$ cat src/rtl/alu_issue_stage.sv
`default_nettype none
// ============================================================================
// Module      : alu_issue_stage
// Description : Decode/issue stage for the 16-bit ALU. Decodes a fetched
//               instruction into ALU opcode, operands and writeback target,
//               applies single-source forwarding, and holds the result in a
//               registered ID/EX slot with valid/ready handshake and flush.
// Revision    : 1.0 - initial release
// ============================================================================
module alu_issue_stage #(
  parameter logic [3:0]  T_REG_IDX = 4'd8,
  parameter int unsigned CNT_W     = 16
) (
  input  logic             clk,
  input  logic             rst,
  input  logic             if_valid,
  input  logic [15:0]      if_instr,
  output logic             if_ready,
  output logic [2:0]       rf_rx_addr,
  output logic [2:0]       rf_ry_addr,
  input  logic [15:0]      rf_rx_data,
  input  logic [15:0]      rf_ry_data,
  input  logic             fwd_en,
  input  logic [3:0]       fwd_addr,
  input  logic [15:0]      fwd_data,
  input  logic             flush,
  input  logic             out_ready,
  output logic             out_valid,
  output logic [7:0]       alu_opcode,
  output logic [15:0]      alu_in1,
  output logic [15:0]      alu_in2,
  output logic             wb_en,
  output logic [3:0]       wb_addr,
  output logic             illegal,
  output logic [CNT_W-1:0] issue_cnt,
  output logic [CNT_W-1:0] illegal_cnt
);

  // ALU opcode codes
  localparam logic [7:0] OP_ADD   = 8'h19;
  localparam logic [7:0] OP_SUB   = 8'h1A;
  localparam logic [7:0] OP_AND   = 8'h1B;
  localparam logic [7:0] OP_OR    = 8'h1C;
  localparam logic [7:0] OP_XOR   = 8'h1D;
  localparam logic [7:0] OP_NOT   = 8'h1E;
  localparam logic [7:0] OP_SLL   = 8'h1F;
  localparam logic [7:0] OP_SRL   = 8'h20;
  localparam logic [7:0] OP_SRA   = 8'h21;
  localparam logic [7:0] OP_EQUAL = 8'h23;
  localparam logic [7:0] OP_LT    = 8'h25;
  localparam logic [7:0] OP_EMPTY = 8'h0B;

  // Major opcode field values
  localparam logic [4:0] MAJ_RRR   = 5'b11100;
  localparam logic [4:0] MAJ_RR    = 5'b11101;
  localparam logic [4:0] MAJ_SHIFT = 5'b00110;
  localparam logic [4:0] MAJ_ADDIU = 5'b01001;
  localparam logic [4:0] MAJ_LI    = 5'b01101;
  localparam logic [15:0] NOP_WORD = 16'h0800;

  localparam logic [CNT_W-1:0] CNT_ONE = {{(CNT_W-1){1'b0}}, 1'b1};

  logic [4:0]  major;
  logic [2:0]  rx;
  logic [2:0]  ry;
  logic [2:0]  rz;
  logic [15:0] rx_val;
  logic [15:0] ry_val;
  logic        accept;

  logic [7:0]  d_opcode;
  logic [15:0] d_in1;
  logic [15:0] d_in2;
  logic        d_wb_en;
  logic [3:0]  d_wb_addr;
  logic        d_illegal;

  assign major = if_instr[15:11];
  assign rx    = if_instr[10:8];
  assign ry    = if_instr[7:5];
  assign rz    = if_instr[4:2];

  assign rf_rx_addr = rx;
  assign rf_ry_addr = ry;

  // The slot can take a new instruction when empty or being drained this cycle
  assign if_ready = !out_valid | out_ready;
  assign accept   = if_valid & if_ready & ~flush;

  // Operand values with the in-flight EX/MEM result bypassed over the RF read
  assign rx_val = (fwd_en && (fwd_addr == {1'b0, rx})) ? fwd_data : rf_rx_data;
  assign ry_val = (fwd_en && (fwd_addr == {1'b0, ry})) ? fwd_data : rf_ry_data;

  // Instruction decode; anything not matched falls through as illegal
  always_comb begin
    d_opcode  = OP_EMPTY;
    d_in1     = 16'h0000;
    d_in2     = 16'h0000;
    d_wb_en   = 1'b0;
    d_wb_addr = 4'h0;
    d_illegal = 1'b1;
    case (major)
      MAJ_RRR: begin
        if (if_instr[1:0] == 2'b01 || if_instr[1:0] == 2'b11) begin
          d_opcode  = (if_instr[1]) ? OP_SUB : OP_ADD;
          d_in1     = rx_val;
          d_in2     = ry_val;
          d_wb_en   = 1'b1;
          d_wb_addr = {1'b0, rz};
          d_illegal = 1'b0;
        end
      end
      MAJ_RR: begin
        d_in1     = rx_val;
        d_in2     = ry_val;
        d_wb_en   = 1'b1;
        d_wb_addr = {1'b0, rx};
        d_illegal = 1'b0;
        case (if_instr[4:0])
          5'b01100: d_opcode = OP_AND;
          5'b01101: d_opcode = OP_OR;
          5'b01110: d_opcode = OP_XOR;
          5'b01111: begin
            d_opcode = OP_NOT;
            d_in1    = 16'h0000;
          end
          5'b01010: begin
            d_opcode  = OP_EQUAL;
            d_wb_addr = T_REG_IDX;
          end
          5'b00010: begin
            d_opcode  = OP_LT;
            d_wb_addr = T_REG_IDX;
          end
          default: begin
            d_in1     = 16'h0000;
            d_in2     = 16'h0000;
            d_wb_en   = 1'b0;
            d_wb_addr = 4'h0;
            d_illegal = 1'b1;
          end
        endcase
      end
      MAJ_SHIFT: begin
        if (if_instr[1:0] != 2'b01) begin
          // imm3 of 0 is passed through; the ALU treats it as a shift by 8
          case (if_instr[1:0])
            2'b00:   d_opcode = OP_SLL;
            2'b10:   d_opcode = OP_SRL;
            default: d_opcode = OP_SRA;
          endcase
          d_in1     = {13'h0000, if_instr[4:2]};
          d_in2     = ry_val;
          d_wb_en   = 1'b1;
          d_wb_addr = {1'b0, rx};
          d_illegal = 1'b0;
        end
      end
      MAJ_ADDIU: begin
        d_opcode  = OP_ADD;
        d_in1     = rx_val;
        d_in2     = {{8{if_instr[7]}}, if_instr[7:0]};
        d_wb_en   = 1'b1;
        d_wb_addr = {1'b0, rx};
        d_illegal = 1'b0;
      end
      MAJ_LI: begin
        d_opcode  = OP_ADD;
        d_in2     = {8'h00, if_instr[7:0]};
        d_wb_en   = 1'b1;
        d_wb_addr = {1'b0, rx};
        d_illegal = 1'b0;
      end
      default: begin
        if (if_instr == NOP_WORD) begin
          d_illegal = 1'b0;
        end
      end
    endcase
  end

  // ID/EX slot, illegal pulse and counters; flush beats accept
  always_ff @(posedge clk or negedge rst) begin
    if (!rst) begin
      out_valid   <= 1'b0;
      alu_opcode  <= 8'h00;
      alu_in1     <= 16'h0000;
      alu_in2     <= 16'h0000;
      wb_en       <= 1'b0;
      wb_addr     <= 4'h0;
      illegal     <= 1'b0;
      issue_cnt   <= '0;
      illegal_cnt <= '0;
    end else begin
      illegal <= accept & d_illegal;
      if (flush) begin
        out_valid <= 1'b0;
      end else if (accept) begin
        out_valid  <= 1'b1;
        alu_opcode <= d_opcode;
        alu_in1    <= d_in1;
        alu_in2    <= d_in2;
        wb_en      <= d_wb_en;
        wb_addr    <= d_wb_addr;
      end else if (out_ready) begin
        out_valid <= 1'b0;
      end
      if (accept) begin
        issue_cnt <= issue_cnt + CNT_ONE;
        if (d_illegal) begin
          illegal_cnt <= illegal_cnt + CNT_ONE;
        end
      end
    end
  end

endmodule
`default_nettype wire

$ cat config.mk
export PLATFORM = asap7
export DESIGN_NAME = alu_issue_stage
export DESIGN_NICKNAME = d
export VERILOG_FILES = /design/src/rtl/alu_issue_stage.sv
export SDC_FILE = /design/constraint.sdc
export NUM_CORES = 1
export LEC_CHECK = 0
export BUFFER_PORTS_ARGS = -buffer_cell BUFx2_ASAP7_75t_R
export CORE_MARGIN = 1.2
export CORE_UTILIZATION = 30
export CORNER = TC
export DETAILED_ROUTE_END_ITERATION = 16
export GPL_ROUTABILITY_DRIVEN = 0
export GPL_TIMING_DRIVEN = 0
export MAX_ROUTING_LAYER = M5
export PLACE_DENSITY_LB_ADDON = 0.25
export SYNTH_ARGS = -nofsm -noshare
export SYNTH_HDL_FRONTEND = slang
export SYNTH_SLANG_ARGS = --single-unit
$ cat constraint.sdc
# times in ps, capacitances in fF
create_clock -name clk -period 440 [get_ports clk]
set_clock_uncertainty 20 [all_clocks]
set_input_delay 88 -clock clk [delete_from_list [all_inputs] [get_ports clk]]
set_output_delay 88 -clock clk [all_outputs]
set_load 1 [all_outputs]
Word-level counts from Yosys, hierarchy flattened --
Index checks and enable logic that the tools add are counted.
Cells by class: bitwise operators 5, add/subtract/negate cells 2, reductions and logical operators 13, muxes and demuxes 32, equality and inequality tests 18
Operators with widths (count):
- $mux 16 | 7
- $pmux 16 s5 | 1
- $pmux 16 s4 | 1
- $pmux 6 s6 | 1
- $eq 5x4->1 const B | 7
- $add 16x1->16 const B | 2
- $pmux 6 s4 | 1
- $eq 16x12->1 const B | 1
- $pmux 4 s4 | 1
- $pmux 6 s2 | 1
- $eq 5x5->1 const B | 2
- $mux 1 | 10
- $mux 3 | 3
- $eq 4x3->1 | 2
- $pmux 1 s4 | 2
- $pmux 4 s2 | 1
- $mux 6 | 1
- $reduce_or 6->1 | 1
- $eq 5x2->1 const B | 1
- $eq 5x3->1 const B | 1
- $mux 5 | 1
- $reduce_or 5->1 | 1
- $eq 2x2->1 const B | 2
- $reduce_and 2->1 | 2
- other kinds (13) | 17
Storage, ports and cells: output and inout port bits 86, word-level logic and storage cells 79, register bits 79, bits of input ports 74

Logic depth before layout (Yosys ltp) --
Gate-level depths: netlist of run 1.
depth in word-level cells 6, mapped depth 8, depth with buffers taken out 6

Worst setup path after synthesis of run 1 --
No wires, ideal clock.
kind input -> register, start point input port if_instr[0], end point register illegal_cnt[2], setup slack 81.8 ps, data required time 411.5 ps, library setup time 8.5 ps, cell stages on the path 8, arrival 329.6 ps, buffers on the path 2, cells stage by stage BUFx3 OR4x1 OR4x1 OA211x2 NAND3x2 BUFx6f OR3x1 XNOR2x2
Between the ends: word-level cells in the longest chain between the ends 5, elaborated cells between the ends (all ways) 18, classes of those cells eq/ne: 10; mux: 5; reduce/logical: 3
RTL lines:
- start: declaration | RTL line 17 | input logic [15:0] if_instr,
- $eq 5x2->1 (tied with other cells) | RTL line 119 | case (if_instr[4:0])
- $reduce_or 6->1 (no line) / $logic_or 1x1->1 (equally long branches)
- $mux 1, on equally long branches | RTL line 119, 104
- $pmux 1 s4 * | RTL line 102 | case (major)
- $reduce_and 2->1 (no line) *
- end signal: assignment | RTL line 211 | illegal_cnt <= illegal_cnt + CNT_ONE;
- end: declaration | RTL line 36 | output logic [CNT_W-1:0] illegal_cnt
Mark *: on every way between the ends. The rest lies on a longest branch, timed or not. A chain may end at the register's enable or synchronous reset.

Final worst setup path of run 1 --
start point register illegal_cnt[1], end point register illegal_cnt[13]
Between the ends: word-level cells in the longest chain between the ends 1
RTL lines (RTL line):
- $add 16x1->16 | 211
No other way between the ends.

==> results of run 1 <==
[sequential cells by signal, indices dropped and copies added (netlist names)]
register	cells
alu_in1	16
alu_in2	16
illegal_cnt	16
issue_cnt	16
alu_opcode	6
wb_addr	4
illegal	1
out_valid	1
wb_en	1
[worst paths after layout]
check / slack [ps] / depth (start not counted) / endpoint / from
min in group clk: 27 / 2 / out_valid$_DFFE_PN0P_ / if_valid
min: 14 / 1 / alu_in1[10]$_DFFE_PN0P_ / rst
max: 79 / 5 / illegal_cnt[13]$_DFFE_PN0P_ / illegal_cnt[1]$_DFFE_PN0P_
max reg2reg: 79 / 5 / illegal_cnt[13]$_DFFE_PN0P_ / illegal_cnt[1]$_DFFE_PN0P_
min reg2reg: 36 / 1 / alu_in2[3]$_DFFE_PN0P_ / alu_in2[3]$_DFFE_PN0P_
max in group asynchronous: 287 / 2 / alu_opcode[3]$_DFFE_PN0P_ / rst
[area by class of cell]
| type | instances | share of cell area (%) |
|---|---|---|
| tie cells | 79 | 4.04 |
| repair buffers | 155 | 13.6 |
| well taps | 108 | 3.68 |
| flip-flops and latches | 77 | 34.1 |
| inverters | 93 | 4.75 |
| multi-input cells | 278 | 35.4 |
| plain buffers | 28 | 2.52 |
| clock inverters | 3 | 0.273 |
| clock buffers | 12 | 1.60 |
[metal layers]
| layer | track usage, % | wire length, µm | up-vias |
|---|---|---|---|
| M3 | 13.1 | 775 | 330 |
| M6 | - | 0 | 0 |
| M5 | 3.66 | 117 | 0 |
| M7 | - | 0 | - |
| M4 | 2.32 | 130 | 98 |
| M2 | 15.7 | 695 | 2759 |
| M1 | - | - | 1970 |
[layout by cell type (no fill, tap or decap), types with 3 or more instances in the layout]
cell type	count
BUFx2_ASAP7_75t_R	178
INVx1_ASAP7_75t_R	93
DFFASRHQNx1_ASAP7_75t_R	77
TIEHIx1_ASAP7_75t_R	77
AO21x1_ASAP7_75t_R	45
NAND2x1_ASAP7_75t_R	38
AND2x2_ASAP7_75t_R	26
XNOR2x2_ASAP7_75t_R	26
OR3x1_ASAP7_75t_R	19
AOI22x1_ASAP7_75t_R	18
OR4x1_ASAP7_75t_R	15
OA21x2_ASAP7_75t_R	14
OR5x1_ASAP7_75t_R	10
AO22x2_ASAP7_75t_R	10
BUFx4_ASAP7_75t_R	9
NOR2x1_ASAP7_75t_R	7
OR2x2_ASAP7_75t_R	7
OA211x2_ASAP7_75t_R	7
OAI21x1_ASAP7_75t_R	7
AOI21x1_ASAP7_75t_R	6
XOR2x2_ASAP7_75t_R	6
AND3x1_ASAP7_75t_R	5
BUFx3_ASAP7_75t_R	4
AO221x1_ASAP7_75t_R	3
AO22x1_ASAP7_75t_R	3
[power by group through the flow]
stage	Clock, mW	Sequential [mW]	Combinational, mW
after floorplan	0	0.229	0.104
final	0.133	0.229	0.170
after CTS	0.136	0.229	0.172
after global placement	0	0.233	0.170
after global routing	0.143	0.231	0.181
after detailed placement	0	0.234	0.172
[cells by family (layout without fill, tap and decap cells)]
family / Yosys count / count (layout)
buffers and inverters: 121 / 291
other: 2 / 79
xor gates and xnor gates: 32 / 32
and+or+nand+nor: 132 / 132
AOI/OAI and AO/OA: 114 / 114
DFF: 77 / 77
[critical path, stage by stage, from the launching register on]
cell and delay, ps:
DFFASRHQNx1_ASAP7_75t_R 82, OR5x1_ASAP7_75t_R 57, OR3x1_ASAP7_75t_R 43, OR4x1_ASAP7_75t_R 58, OR5x1_ASAP7_75t_R 53, XNOR2x2_ASAP7_75t_R 30
[metrics by stage]
stage / hold slack [ps] / cells
4_1_cts: 17.0 / 833
5_1_grt: 9.62 / 833
6_report: 14.3 / 833
3_5_place_dp: 37.3 / 818
2_1_floorplan: 35.2 / 555
3_3_place_gp: 37.3 / 817
==> impl_metrics.yaml, run 1 <==
status:
  run_status: "finished clean"
logic_synthesis:
  mappedNetlistArea_um2: 65.8
  post_synth_and_or_nand_nor_area_fraction_pct: 18.9
  post_synth.cell_area_avg_um2: 0.138
  post_synthesis_compound_gate_area_fraction_pct: 19.3
  postSynthCellCount: 478
  biggest_area_contributors_in_the_synthesized_netlist: "DFFASRHQNx1_ASAP7_75t_R 44%, XNOR2x2_ASAP7_75t_R 6.3%, INVx1_ASAP7_75t_R 6.2%"
  postSynthRegisterBits: 77
  synth.largest_area_cell: "DFFASRHQNx1_ASAP7_75t_R"
  yosysSeqAreaShare_pct: 44.4
  yosys.area_share.xor_xnor_pct: 7.80
  ys_top_cells_by_count: "93 x INVx1_ASAP7_75t_R, 77 x DFFASRHQNx1_ASAP7_75t_R, 45 x AO21x1_ASAP7_75t_R"
  ys_dominant_reg_cell: "DFFASRHQNx1_ASAP7_75t_R"
  postSynth.asyncResetShare_pct: 100
  ys_warn_count: 1
  yosysMostFrequentCell: "INVx1_ASAP7_75t_R"
  synth_cell_types: 30
  post-synth-top-area-fraction_pct: 44.4
  synth_comb_area_leader: "compound AO/OA/AOI/OAI gates"
  synth_adder_area_share_pct: 0
clocking:
  postCtsSetupBuffers: 0
  cts_tree: "built"
  cts_resized: 0
  cts.sinks: 77
  number_of_levels_the_h_tree_was_split_into: 3
  clock_latency_ps: 65
  cts.clk_slew.worst_paths_ps: 25
  cts_hold_buf: 0
  cts_inserted_buffers: 9
  ctsLongestPathBuffers: 2
  cts_root_buf: "BUFx4_ASAP7_75t_R"
timing:
  setup_tns_ps: 0
  maxSlewViolCount: 0
  worst-slew-pin-transition_ps: 136
  period_needed_ps: 361
  worst_slack_ps: 79.0
  rsz0062_at_grt: "false"
  slew_headroom_pct: 57.4
  max_clock_freq_mhz: 2770
  report.final.setup_viol: 0
  finalCritPeriodShare_pct: 82.0
  timing.final.hold_violations: 0
power:
  psw_mw: 0.182
  p_int_mw: 0.349
  leakage_power_nw: 62.2
  ir_worst_vdd_v: 0.00156
  switching_share_pct: 34.3
  seq_pwr_share_pct: 43.0
  power.density_nw_per_um2: 6200
  power_frac_comb_pct: 32.0
  clock_power_share_pct: 25.0
  fin_total_pwr_mw: 0.531
layout:
  diodes: 0
  non_filler_cell_area_final_um2: 85.6
  layout-drive-gt1-share_pct: 40.7
  regArea_um2: 29.2
  final_nets: 795
  final_util_pct: 39.8
  multiInputGateArea_um2: 30.3
  fillers: 1143
  area_growth_pct: 30.1
global_routing:
  grt_first_pass_wirelength_um: 2660
  largest_net_degree_at_the_start_of_global_routing: 41
  global_route.usage.total_pct: 9.17
  globalRouteOverflowTotal: 0
  first_global_vias: 5130
route:
  viasPerCell: 6.19
  wl_per_cell_um: 2.06
  drc: 0
  routed_wirelength_um: 1720
  drt_first_pass_iters: 4
  vias: 5157
  detail-route-antenna-nets: 0
  drt_iter0_drc: 93
worst_hold_path:
  timing.hold.worst.class: "input port to async pin"
floorplanning:
  placementRows: 54
  initial_utilization_pct: 30.6
  core-area_um2: 215
  fp.dieW_um: 17.2
  fp.dieH_um: 17.2
  ioPinCount: 160
  die_area_um2: 296
placed_design:
  post_place_instance_area_um2: 84.0
  place_hpwl_um: 1400
  place_ws_ps: 37.4
  io_buffers: 154
worst_setup_path:
  critical_path_arrival_ps: 389
  setup.worst_path.class: "flop to flop"
  critical_path_peak_fanout: 6
  critical_path.endpoint_type: "flop"
  critPathRequiredTime_ps: 468
  worst_setup_start_kind: "flop"
flow_run:
  drv.max_cap_violation_count: 0
Note: power is estimated with default switching activity, not from simulation.
==> run 2, diff against run 1 <==
==> constraint.sdc (replaced) <==
# times in ps, capacitances in fF
create_clock -name clk -period 335 [get_ports clk]
set_clock_uncertainty 20 [all_clocks]
set_input_delay 67 -clock clk [delete_from_list [all_inputs] [get_ports clk]]
set_output_delay 67 -clock clk [all_outputs]
set_load 1 [all_outputs]
==> run 2 against run 1 <==
Net effect:
- total power rose by 34%
- final cell count grew 1.7%
- clock-buffer cell count fell by 1
- final area is 1.5% higher
- clock power rose by 29%
- sequential share of layout area fell by 0.49 points
- non-clock buffer count rose by 15
==> impl_metrics.yaml, run 2 (synthesized netlist as in run 1, its figures left out) <==
timing:
  report.final.setup_viol: 0
  rsz0062_at_grt: "true"
  hold_slack_ps: 6.08
  finalCritPeriodShare_pct: 98.4
  timing.final.hold_violations: 0
  maxSlewViolCount: 0
  period_needed_ps: 330
  max_clock_freq_mhz: 3030
  worst_slack_ps: 5.23
  worst-slew-pin-transition_ps: 129
  slew_headroom_pct: 59.8
route:
  viasPerCell: 6.18
  drt_first_pass_iters: 4
  vias: 5234
  wl_m3_um: 782
  routed_wirelength_um: 1730
  drc: 0
  detail-route-antenna-nets: 0
  drt_iter0_drc: 70
  m4_length_um: 142
  wl_per_cell_um: 2.04
  wl_m2_um: 687
layout:
  diodes: 0
  final_util_pct: 40.4
  layout_commonest_cell: "BUFx2_ASAP7_75t_R"
  final_nets: 810
  layout-drive-gt1-share_pct: 41.8
  layout.cells.most_common_list: "178 x BUFx2_ASAP7_75t_R, 93 x INVx1_ASAP7_75t_R, 77 x DFFASRHQNx1_ASAP7_75t_R, 77 x TIEHIx1_ASAP7_75t_R, 45 x AO21x1_ASAP7_75t_R"
  area_growth_pct: 32.0
clocking:
  cts_root_buf: "BUFx4_ASAP7_75t_R"
  cts_inserted_buffers: 9
  cts.clk_slew.worst_paths_ps: 25
  cts.sinks: 77
  ctsLongestPathBuffers: 2
  clock_latency_ps: 64
  cts_resized: 0
  cts_tree: "built"
  number_of_levels_the_h_tree_was_split_into: 3
global_routing:
  largest_net_degree_at_the_start_of_global_routing: 43
  grt_first_pass_wirelength_um: 2710
  global_route.usage.total_pct: 9.27
  globalRouteOverflowTotal: 0
  first_global_vias: 5199
worst_setup_path:
  critPathRequiredTime_ps: 361
  crit_chain: "OR5x1, OR3x1, OR4x1, OR5x1, XNOR2x2"
  critical_path_peak_fanout: 5
  path_common_cell: "OR5x1_ASAP7_75t_R"
  critical_path_arrival_ps: 356
  worst_setup_start_kind: "flop"
  critical_path.endpoint_type: "flop"
  crit_path_max_incr_delay_ps: 64
  largest_delay_share_family_worst_path: "simple AND/OR/NAND/NOR gates"
  setup.worst_path.class: "flop to flop"
  cp_num_buf_inv: 0
  timing.critical_path.slowest_stage_cell: "DFFASRHQNx1_ASAP7_75t_R"
power:
  p_int_mw: 0.471
  switching_share_pct: 33.9
  seq_pwr_share_pct: 41.1
  psw_mw: 0.242
  ir_worst_vdd_v: 0.00230
  power.density_nw_per_um2: 8220
  power_frac_comb_pct: 34.7
  clock_power_share_pct: 24.1
  leakage_power_nw: 64.5
floorplanning:
  core-area_um2: 215
  ioPinCount: 160
  placementRows: 54
  die_area_um2: 296
  fp.dieH_um: 17.2
  initial_utilization_pct: 30.6
  fp.dieW_um: 17.2
placed_design:
  place_hpwl_um: 1390
  io_buffers: 154
  place_ws_ps: -45.2
status:
  run_status: "finished clean"
flow_run:
  drv.max_cap_violation_count: 0
worst_hold_path:
  timing.hold.worst.class: "input port to async pin"
[run 2: cell types whose count changed in the layout (fill, tap and decap cells not counted)]
cell	change
BUFx3_ASAP7_75t_R	+14
BUFx10_ASAP7_75t_R	+1
BUFx8_ASAP7_75t_R	-1
[run 2: metal layers]
metal | global-route usage, % | vias up | share of wire, %
M5 | 3.46 | 0 | 6.8
M6 | - | 0 | 0
M7 | - | - | 0
M2 | 16.0 | 2811 | 40
M1 | - | 1999 | -
M3 | 13.4 | 320 | 45
M4 | 2.25 | 104 | 8.2
[run 2: area by class of cell]
cell class              instances  area [µm²]
clock buffers                  11        1.33
inverters                      93        4.07
multi-input cells             278        30.3
well taps                     108        3.15
tie cells                      79        3.46
flip-flops and latches         77        29.2
repair buffers                170        13.0
plain buffers                  28        2.16
clock inverters                 3       0.233
fillers                      1172         128
[run 2: power groups by stage]
stage / clock, mW / combinational, mW / sequential (mW)
after floorplan: 0 / 0.136 / 0.301
after global placement: 0 / 0.223 / 0.305
after detailed placement: 0 / 0.226 / 0.307
after CTS: 0.178 / 0.248 / 0.293
after global routing: 0.186 / 0.263 / 0.296
final: 0.172 / 0.248 / 0.293
[run 2: repair_timing]
action                                  CTS  global route
hold endpoints to repair                 33             0
gates cloned                              0             0
endpoints found under the setup margin   10             4
hold buffers                              1             0
pin swaps                                 4            10
setup buffers                            10             4
[run 2: path summary, 6_finish.rpt]
path                                             from                           to  slack [ps]  cells after the start
setup / recovery           illegal_cnt[0]$_DFFE_PN0P_  illegal_cnt[13]$_DFFE_PN0P_           5                      5
hold / removal                                    rst      alu_in1[10]$_DFFE_PN0P_           6                      2
hold reg to reg                alu_in2[6]$_DFFE_PN0P_       alu_in2[6]$_DFFE_PN0P_          36                      1
setup reg to reg           illegal_cnt[0]$_DFFE_PN0P_  illegal_cnt[13]$_DFFE_PN0P_           5                      5
max in group asynchronous                         rst     issue_cnt[1]$_DFFE_PN0P_         196                      3
min in group clk                             if_valid        out_valid$_DFFE_PN0P_           8                      2
[run 2: worst register-to-register path, delay by kind of cell (launching register included)]
kind / cells / stage delay [ps]
simple gates: 4 / 196
xor+xnor: 1 / 31
flops: 1 / 64
[run 2: metrics by stage]
stage / std cells / setup TNS [ps] / total power [mW] / instance area (µm²)
5_1_grt: 847 / -2.18 / 0.746 / 86.9
6_report: 847 / 0 / 0.714 / 86.9
4_1_cts: 843 / 0 / 0.719 / 86.5
2_1_floorplan: 555 / -3.68 / 0.438 / 69.2
3_5_place_dp: 818 / -1394 / 0.533 / 84.0
3_3_place_gp: 817 / -1298 / 0.528 / 83.5
==> run 3, diff against run 2 <==
--- a/config.mk
+++ b/config.mk
@@ -14,6 +14,7 @@
 export GPL_TIMING_DRIVEN = 0
 export MAX_ROUTING_LAYER = M5
 export PLACE_DENSITY_LB_ADDON = 0.25
+export RECOVER_POWER = 25
 export SYNTH_ARGS = -nofsm -noshare
 export SYNTH_HDL_FRONTEND = slang
 export SYNTH_SLANG_ARGS = --single-unit
==> run 3 against run 2 <==
Net effect:
- clock-buffer cell count is the same
- via count is essentially flat
- core utilization shrank 0.18 points
- total power shrank 0.24%
- die area is the same
- register-to-register slack is essentially flat
- critical path depth is the same
- flip-flop and latch count is the same
- final cell count is the same
- final area shrank 0.44%
- sequential share of layout area grew 0.15 points
- largest power group unchanged
==> impl_metrics.yaml, run 3 (synthesized netlist as in run 1, its figures left out) <==
status:
  run_status: "finished clean"
layout:
  diodes: 0
  fillers: 1174
  final_util_pct: 40.2
  layout.cells.most_common_list: "180 x BUFx2_ASAP7_75t_R, 93 x INVx1_ASAP7_75t_R, 77 x DFFASRHQNx1_ASAP7_75t_R, 77 x TIEHIx1_ASAP7_75t_R, 45 x AO21x1_ASAP7_75t_R"
  regArea_um2: 29.2
  area_growth_pct: 31.4
  layout-drive-gt1-share_pct: 41.8
  multiInputGateArea_um2: 30.3
  layout_commonest_cell: "BUFx2_ASAP7_75t_R"
  final_nets: 810
  non_filler_cell_area_final_um2: 86.5
global_routing:
  first_global_vias: 5199
  grt_first_pass_wirelength_um: 2710
  global_route.usage.total_pct: 9.27
  globalRouteOverflowTotal: 0
  largest_net_degree_at_the_start_of_global_routing: 43
worst_setup_path:
  worst_setup_start_kind: "flop"
  crit_chain: "OR5x1, OR3x1, OR4x1, OR5x1, XNOR2x2"
  cp_num_buf_inv: 0
  critical_path_arrival_ps: 356
  crit_path_max_incr_delay_ps: 64
  path_common_cell: "OR5x1_ASAP7_75t_R"
  critical_path_peak_fanout: 5
  critical_path.endpoint_type: "flop"
  setup.worst_path.class: "flop to flop"
  timing.critical_path.slowest_stage_cell: "DFFASRHQNx1_ASAP7_75t_R"
  critPathRequiredTime_ps: 361
  largest_delay_share_family_worst_path: "simple AND/OR/NAND/NOR gates"
floorplanning:
  fp.dieW_um: 17.2
  placementRows: 54
  core-area_um2: 215
  initial_utilization_pct: 30.6
  fp.dieH_um: 17.2
  die_area_um2: 296
  ioPinCount: 160
timing:
  worst-slew-pin-transition_ps: 200
  report.final.setup_viol: 0
  setup_tns_ps: 0
  max_clock_freq_mhz: 3030
  slew_headroom_pct: 37.5
  period_needed_ps: 330
  rsz0062_at_grt: "true"
  timing.final.hold_violations: 0
  finalCritPeriodShare_pct: 98.4
  worst_slack_ps: 5.22
  hold_slack_ps: 7.75
  maxSlewViolCount: 0
route:
  drt_iter0_drc: 67
  wl_per_cell_um: 2.04
  drt_first_pass_iters: 4
  drc: 0
  vias: 5238
  viasPerCell: 6.18
  routed_wirelength_um: 1730
  detail-route-antenna-nets: 0
worst_hold_path:
  timing.hold.worst.class: "input port to flop"
clocking:
  cts.sinks: 77
  ctsLongestPathBuffers: 2
  number_of_levels_the_h_tree_was_split_into: 3
  cts_tree: "built"
  cts_resized: 0
  cts_inserted_buffers: 9
  cts_root_buf: "BUFx4_ASAP7_75t_R"
  clock_latency_ps: 64
  cts.clk_slew.worst_paths_ps: 25
power:
  leakage_power_nw: 63.8
  power.density_nw_per_um2: 8230
  ir_worst_vdd_v: 0.00230
flow_run:
  drv.max_cap_violation_count: 0
placed_design:
  place_ws_ps: -45.2
  io_buffers: 154
  post_place_instance_area_um2: 84.0
  place_hpwl_um: 1390
## run 3: final cells by class
type	instances	area share (%)
Multi-Input combinational cell	278	35.0
Sequential cell	77	33.8
Timing Repair Buffer	170	14.6
Inverter	93	4.70
Tie cell	79	4.00
Tap cell	108	3.64
Buffer	28	2.50
Clock buffer	11	1.53
Clock inverter	3	0.270
## run 3: power breakdown
part	total [mW]	switching (mW)	internal (mW)
clock	0.172	0.0951	0.0771
combinational	0.246	0.116	0.130
sequential	0.293	0.0302	0.263
total	0.712	0.242	0.470
## run 3: through the flow
step	total power [mW]	std cells
floorplan	0.438	555
CTS	0.719	843
global route	0.744	847
finish	0.712	847
detailed placement	0.533	818
global placement	0.528	817
## run 3: timing repair
item / CTS / global route
setup endpoints to repair: 10 / 4
setup buffers: 10 / 4
endpoints found under the hold margin: 33 / 0
pin swaps: 4 / 10
hold buffers: 1 / 0
## run 3: routing by layer
layer	wire [µm]	vias to the layer above	part of all wire (%)	track usage, %
M7	0	-	0	-
M6	0	0	0	-
M5	117	0	6.8	3.46
M4	142	104	8.2	2.25
M3	782	320	45	13.4
M2	686	2815	40	16.0
M1	-	1999	-	-
## run 3: worst paths after layout
check	to	depth (start not counted)	slack [ps]	start
min	out_valid$_DFFE_PN0P_	2	8	if_valid
min in group asynchronous	alu_in1[10]$_DFFE_PN0P_	2	18	rst
min reg2reg	alu_in2[6]$_DFFE_PN0P_	1	36	alu_in2[6]$_DFFE_PN0P_
max in group asynchronous	issue_cnt[1]$_DFFE_PN0P_	3	121	rst
max reg2reg	illegal_cnt[13]$_DFFE_PN0P_	5	5	illegal_cnt[0]$_DFFE_PN0P_
max	illegal_cnt[13]$_DFFE_PN0P_	5	5	illegal_cnt[0]$_DFFE_PN0P_
